$ cat src/rtl/pic_q_cycle_sequencer_if.sv
// Sequencer-to-datapath bundle: stall, IR contents and skip condition in;
// Q phase, one-clock control strobes, flush status and retire count out.
interface pic_q_cycle_sequencer_if #(
  parameter int INSTR_W  = 14,
  parameter int RETIRE_W = 16
);
  logic                stall;
  logic [INSTR_W-1:0]  instr_current;
  logic                skip_taken;
  logic [3:0]          q_phase;
  logic                data_rd_en;
  logic                alu_en;
  logic                data_wr_en;
  logic                incr_pc_en;
  logic                pc_load_en;
  logic                instr_rd_en;
  logic                flush_active;
  logic [RETIRE_W-1:0] retired_count;

  modport master (
    input  stall, instr_current, skip_taken,
    output q_phase, data_rd_en, alu_en, data_wr_en, incr_pc_en,
           pc_load_en, instr_rd_en, flush_active, retired_count
  );

  modport slave (
    output stall, instr_current, skip_taken,
    input  q_phase, data_rd_en, alu_en, data_wr_en, incr_pc_en,
           pc_load_en, instr_rd_en, flush_active, retired_count
  );
endinterface

$ cat src/rtl/pic_q_cycle_sequencer.sv
// Four-phase instruction-cycle sequencer for the PIC16F-style core: drives the
// Q1..Q4 phase, datapath strobes, and forced-NOP flushes after branches/skips.
module pic_q_cycle_sequencer #(
  parameter int INSTR_W    = 14,
  parameter int CLKS_PER_Q = 1,
  parameter int RETIRE_W   = 16
) (
  input  logic                     clk,
  input  logic                     rst_n,
  pic_q_cycle_sequencer_if.master  bus
);
  localparam int DIV_W = (CLKS_PER_Q > 1) ? $clog2(CLKS_PER_Q) : 1;
  localparam logic [DIV_W-1:0] DIV_LAST = DIV_W'(CLKS_PER_Q - 1);

  typedef enum logic [3:0] {
    Q1 = 4'b0001,
    Q2 = 4'b0010,
    Q3 = 4'b0100,
    Q4 = 4'b1000
  } phase_e;

  phase_e              phase_q, phase_d;
  logic [DIV_W-1:0]    div_q, div_d;
  logic                flush_pending_q, flush_pending_d;
  logic                flush_active_q, flush_active_d;
  logic [RETIRE_W-1:0] retired_q, retired_d;
  logic                is_branch;
  logic                last_clk;
  logic                advance;
  logic                fire;

  // GOTO/CALL, RETURN, RETFIE and RETLW all redirect the PC at Q4.
  if (INSTR_W == 14) begin : g_decode
    assign is_branch = (bus.instr_current[13:12] == 2'b10)  ||
                       (bus.instr_current == 14'h0008)      ||
                       (bus.instr_current == 14'h0009)      ||
                       (bus.instr_current[13:10] == 4'b1101);
  end else begin : g_no_decode
    assign is_branch = 1'b0;
  end

  always_ff @(posedge clk) begin
    if (!rst_n) begin
      div_q           <= '0;
      phase_q         <= Q1;
      flush_pending_q <= 1'b0;
      flush_active_q  <= 1'b1;
      retired_q       <= '0;
    end else begin
      div_q           <= div_d;
      phase_q         <= phase_d;
      flush_pending_q <= flush_pending_d;
      flush_active_q  <= flush_active_d;
      retired_q       <= retired_d;
    end
  end

  always_comb begin
    last_clk        = (div_q == DIV_LAST);
    advance         = last_clk && !bus.stall;
    div_d           = div_q;
    phase_d         = phase_q;
    flush_pending_d = flush_pending_q;
    flush_active_d  = flush_active_q;
    retired_d       = retired_q;

    if (!bus.stall) begin
      div_d = last_clk ? '0 : div_q + 1'b1;
    end

    if (advance) begin
      unique case (phase_q)
        Q1: phase_d = Q2;
        Q2: phase_d = Q3;
        Q3: begin
          phase_d = Q4;
          if (!flush_active_q && bus.skip_taken) flush_pending_d = 1'b1;
        end
        Q4: begin
          phase_d = Q1;
          // A branch raises the flush on this same clock, so fold it in directly.
          flush_active_d  = flush_pending_q || (!flush_active_q && is_branch);
          flush_pending_d = 1'b0;
          if (!flush_active_q) retired_d = retired_q + 1'b1;
        end
        default: phase_d = Q1;
      endcase
    end
  end

  // Strobes are combinational so a stall on a last clock blocks them immediately.
  assign fire = advance && rst_n;

  assign bus.data_rd_en    = fire && (phase_q == Q2) && !flush_active_q;
  assign bus.alu_en        = fire && (phase_q == Q3) && !flush_active_q;
  assign bus.data_wr_en    = fire && (phase_q == Q4) && !flush_active_q;
  assign bus.pc_load_en    = fire && (phase_q == Q4) && !flush_active_q && is_branch;
  assign bus.incr_pc_en    = fire && (phase_q == Q4) && !(!flush_active_q && is_branch);
  assign bus.instr_rd_en   = fire && (phase_q == Q4);
  assign bus.q_phase       = phase_q;
  assign bus.flush_active  = flush_active_q;
  assign bus.retired_count = retired_q;
endmodule

$ cat src/flat_wrapper.sv
// flat-port wrapper written by rule: the top's interface ports become plain ports
module pic_q_cycle_sequencer_flat 
#(
  parameter int INSTR_W    = 14,
  parameter int CLKS_PER_Q = 1,
  parameter int RETIRE_W   = 16
)
  (clk, rst_n, bus_stall, bus_instr_current, bus_skip_taken, bus_q_phase, bus_data_rd_en, bus_alu_en, bus_data_wr_en, bus_incr_pc_en, bus_pc_load_en, bus_instr_rd_en, bus_flush_active, bus_retired_count);
  pic_q_cycle_sequencer_if #(.INSTR_W(INSTR_W), .RETIRE_W(RETIRE_W)) bus_i ();
  input  logic clk;
  input  logic rst_n;
  input wire logic [$bits(bus_i.stall)-1:0] bus_stall;
  input wire logic [$bits(bus_i.instr_current)-1:0] bus_instr_current;
  input wire logic [$bits(bus_i.skip_taken)-1:0] bus_skip_taken;
  output wire logic [$bits(bus_i.q_phase)-1:0] bus_q_phase;
  output wire logic [$bits(bus_i.data_rd_en)-1:0] bus_data_rd_en;
  output wire logic [$bits(bus_i.alu_en)-1:0] bus_alu_en;
  output wire logic [$bits(bus_i.data_wr_en)-1:0] bus_data_wr_en;
  output wire logic [$bits(bus_i.incr_pc_en)-1:0] bus_incr_pc_en;
  output wire logic [$bits(bus_i.pc_load_en)-1:0] bus_pc_load_en;
  output wire logic [$bits(bus_i.instr_rd_en)-1:0] bus_instr_rd_en;
  output wire logic [$bits(bus_i.flush_active)-1:0] bus_flush_active;
  output wire logic [$bits(bus_i.retired_count)-1:0] bus_retired_count;
  assign bus_i.stall = bus_stall;
  assign bus_i.instr_current = bus_instr_current;
  assign bus_i.skip_taken = bus_skip_taken;
  assign bus_q_phase = bus_i.q_phase;
  assign bus_data_rd_en = bus_i.data_rd_en;
  assign bus_alu_en = bus_i.alu_en;
  assign bus_data_wr_en = bus_i.data_wr_en;
  assign bus_incr_pc_en = bus_i.incr_pc_en;
  assign bus_pc_load_en = bus_i.pc_load_en;
  assign bus_instr_rd_en = bus_i.instr_rd_en;
  assign bus_flush_active = bus_i.flush_active;
  assign bus_retired_count = bus_i.retired_count;
  pic_q_cycle_sequencer #(.INSTR_W(INSTR_W), .CLKS_PER_Q(CLKS_PER_Q), .RETIRE_W(RETIRE_W)) u_core (.clk(clk), .rst_n(rst_n), .bus(bus_i));
endmodule
$ cat config.mk
export PLATFORM = ihp-sg13g2
export DESIGN_NAME = pic_q_cycle_sequencer_flat
export DESIGN_NICKNAME = d
export VERILOG_FILES = /design/src/rtl/pic_q_cycle_sequencer_if.sv /design/src/rtl/pic_q_cycle_sequencer.sv /design/src/flat_wrapper.sv
export SDC_FILE = /design/constraint.sdc
export NUM_CORES = 1
export LEC_CHECK = 0
export ABC_AREA = 1
export BUFFER_PORTS_ARGS = -buffer_cell sg13g2_buf_4
export CAP_MARGIN = 25
export CORE_MARGIN = 35
export CORE_UTILIZATION = 45
export CTS_CLUSTER_DIAMETER = 60
export DETAILED_ROUTE_END_ITERATION = 10
export PLACE_DENSITY = 0.76
export SLEW_MARGIN = 20
export SYNTH_ARGS = -nofsm -noshare
export SYNTH_HDL_FRONTEND = slang
export SYNTH_SLANG_ARGS = --single-unit
$ cat constraint.sdc
create_clock -name clk -period 1.2 [get_ports clk]
set_clock_uncertainty 0.1 [all_clocks]
set_input_delay 0.24 -clock clk [delete_from_list [all_inputs] [get_ports clk]]
set_output_delay 0.24 -clock clk [all_outputs]
set_load 0.02 [all_outputs]
==> results.toml <==
[layout]
layout_common_cells = "50 x buf_1, 40 x buf_4, 22 x tiehi, 20 x inv_1, 20 x nor2_1"
regArea_sq_um = 1100
fin_util = 0.833
final_nets = 293
nFillCells = 170
antennaDiodeCount = 0
drive_gt1_frac = 0.384
area.growth.synth_to_final_pct = 73.6
multiInputGateArea_sq_um = 998
layout_commonest_cell = "buf_1"

[worst_hold_path]
min_from = "rst_n"
hold_path_class = "primary input to register"
whs_path_depth = 3
hold_end = "u_core.bus.q_phase[1]"

[synth]
synth_area_leaders = "dfrbpq_1 51%, nor2_1 9.7%, nor3_1 7.8%"
synth_top_area_cell = "dfrbpq_1"
syn_area_per_cell_sq_um = 14.5
ys_seq_elements = 22
syn-cell-area_sq_um = 2100
yosysSeqAreaShare = 0.513
synth_top_area_frac = 0.513
ys_types = 21
postSynthCellCount = 145
yosys_warnings = 1

[detailed_routing]
ant_nets = 0
drt_first_iter_violations = 94
routed_wl_mm = 6.40
remaining_drc_errors = 0
vias_per_cell = 5.12
wl_per_cell_microns = 23.2
first_pass_iters = 4
vias = 1412

[critical_path]
crit_chain = "nand2_2 > nor2b_2 > nand4_1 > nor3_2 > nand4_1 > buf_2 > nor3_2 > buf_2 > nand3_1 > nand2_1 > nor2b_1"
criticalPathCategory = "register to register"
cp.arrival_ns = 1.40
crit_fanout = 3
reg2reg_depth = 11
crit_family = "simple AND/OR/NAND/NOR gates"
crit_buf_inv = 2
cpPeakStageDelay_ns = 0.21
cp-end-kind = "register"
reg2reg_to = "u_core.bus.retired_count[15]"
cp_data_required_time_ns = 1.19
ff2ff_setup_slack_ns = -0.21
cp-start-kind = "register"
critPathSlowestCell = "dfrbpq_2"
reg2reg_from = "u_core.bus.retired_count[3]"

[cts]
clk_pin_slew_ns = 0.07
numCtsBuffers = 5
clockBufferDepth = 2
tritoncts = "built"
clockRootBuffer = "buf_2"
cts_hold_buf = 0
clkLatencyLatePin_ns = 0.21
clock-sinks = 22
ctsHtreeMaxLevel = 2

[timing]
setup_slack_ns = -0.208
drv_fanout = 0
holdWs_ns = 0.114
worst_pin_slew_ns = 0.171
max_freq_mhz = 710
hold_viol_final = 0
slew_headroom = 0.932
finalSetupTns_ns = -1.83
finalSetupViolCount = 15
rsz0062_at_grt = "yes"
fin_crit_ns = 1.41
drv_slew = 0
period_share = 1.17

[flow_run]
maxCapViolCount = 0

[floorplan]
dieWidth_microns = 138
dieHeight_microns = 138
design.core.area_sq_um = 4380
rows = 17
n_tap_cell = 0
die-area_sq_um = 19100
io_pins = 45
initial_core_util = 0.480

[global_route]
grt_overflow = 0
antenna_found_initial = 0
grt_max_degree = 8
grt_pass1_vias = 1372
grt_pass1_wl_mm = 9.14
track_usage = 0.0428

[placement]
place_ws_ns = -0.196
portBuffers = 43
place_congestion = 0.505
hpwl_mm = 4.87

[power_and_ir_drop]
cellPowerDensity_nw_per_um2 = 381
ir_worst_vdd_uv = 3530
leakage_nw = 77.2
power_mw = 1.39

[outcome]
outcome = "finished, violations left"
violations = "negative setup slack"
==> metal layers <==
metal | up-vias | GRT usage | routed length, microns
Metal5 | - | 0 | 0
Metal4 | 0 | 0 | 188
Metal3 | 47 | 0.0521 | 2140
Metal2 | 637 | 0.127 | 4080
Metal1 | 728 | - | -
==> state kept, by name, summed over array words and instances (netlist names) <==
name,count
u_core.bus.flush_active,1
u_core.bus.q_phase,4
u_core.bus.retired_count,16
u_core.flush_pending_q,1
==> cells by family (layout without fill, tap and decap cells) <==
kind of cell / count (synthesis) / in the layout / synth area share
buffers and inverters: 23 / 133 / 0.0656
AO/OA/AOI/OAI: 13 / 13 / 0.0561
AND/OR/NAND/NOR: 86 / 86 / 0.362
other: 1 / 22 / 0.00345
flip-flops: 22 / 22 / 0.513
==> synth_stat cells <==
master / instances
tiehi: 1
a21oi_1: 6
nand3b_1: 1
dfrbpq_1: 22
and4_1: 1
nand3_1: 8
nor2_1: 28
nor4_1: 2
nor2b_1: 7
o21ai_1: 7
nor2_2: 4
nand4_1: 3
buf_1: 1
nor4_2: 1
inv_2: 1
nand2_1: 10
nand2_2: 2
buf_4: 1
nor3_1: 18
inv_1: 20
nor3_2: 1
==> power breakdown <==
group          total, mW  internal, mW  switching, mW
clock network      0.264        0.0978          0.166
logic              0.134        0.0706         0.0628
registers          0.993         0.989        0.00402
total               1.39          1.16          0.233
==> stage by stage <==
stage	instances	area, sq um
floorplan	166	2300
global placement	250	3220
detailed placement	250	3220
CTS	277	3510
global route	276	3650
finish	276	3650
==> worst max-delay path by stage <==
stage | start | to | cells after the start
after detailed placement | u_core.bus.retired_count[3] | u_core.bus.retired_count[14] | 10
after global placement | bus_stall | u_core.bus.retired_count[14] | 11
after CTS | u_core.bus.retired_count[2] | u_core.bus.retired_count[15] | 11
after global routing | u_core.bus.q_phase[3] | u_core.bus.retired_count[14] | 12
after floorplan | bus_stall | u_core.bus.retired_count[14] | 11
final | u_core.bus.retired_count[3] | u_core.bus.retired_count[15] | 11
==> cell type report <==
class | count | area share
Inverter | 21 | 0.0368
Multi-Input combinational cell | 99 | 0.274
Sequential cell | 22 | 0.300
Clock inverter | 2 | 0.00299
Tie cell | 22 | 0.0438
Timing Repair Buffer | 104 | 0.328
Clock buffer | 6 | 0.0144
==> worst reg2reg max path, stage by stage (launching register included) <==
cell      delay, ns
dfrbpq_2       0.21
nand2_2        0.05
nor2b_2        0.07
nand4_1        0.13
nor3_2         0.11
nand4_1        0.13
buf_2          0.13
nor3_2         0.11
buf_2          0.11
nand3_1        0.07
nand2_1        0.05
nor2b_1        0.03
==> what timing repair did <==
item	CTS	global route
resized for setup	20	23
setup endpoints to repair	14	21
pin swaps	13	13
setup buffers	19	8
No activity file was read; power rests on OpenSTA's default activity.
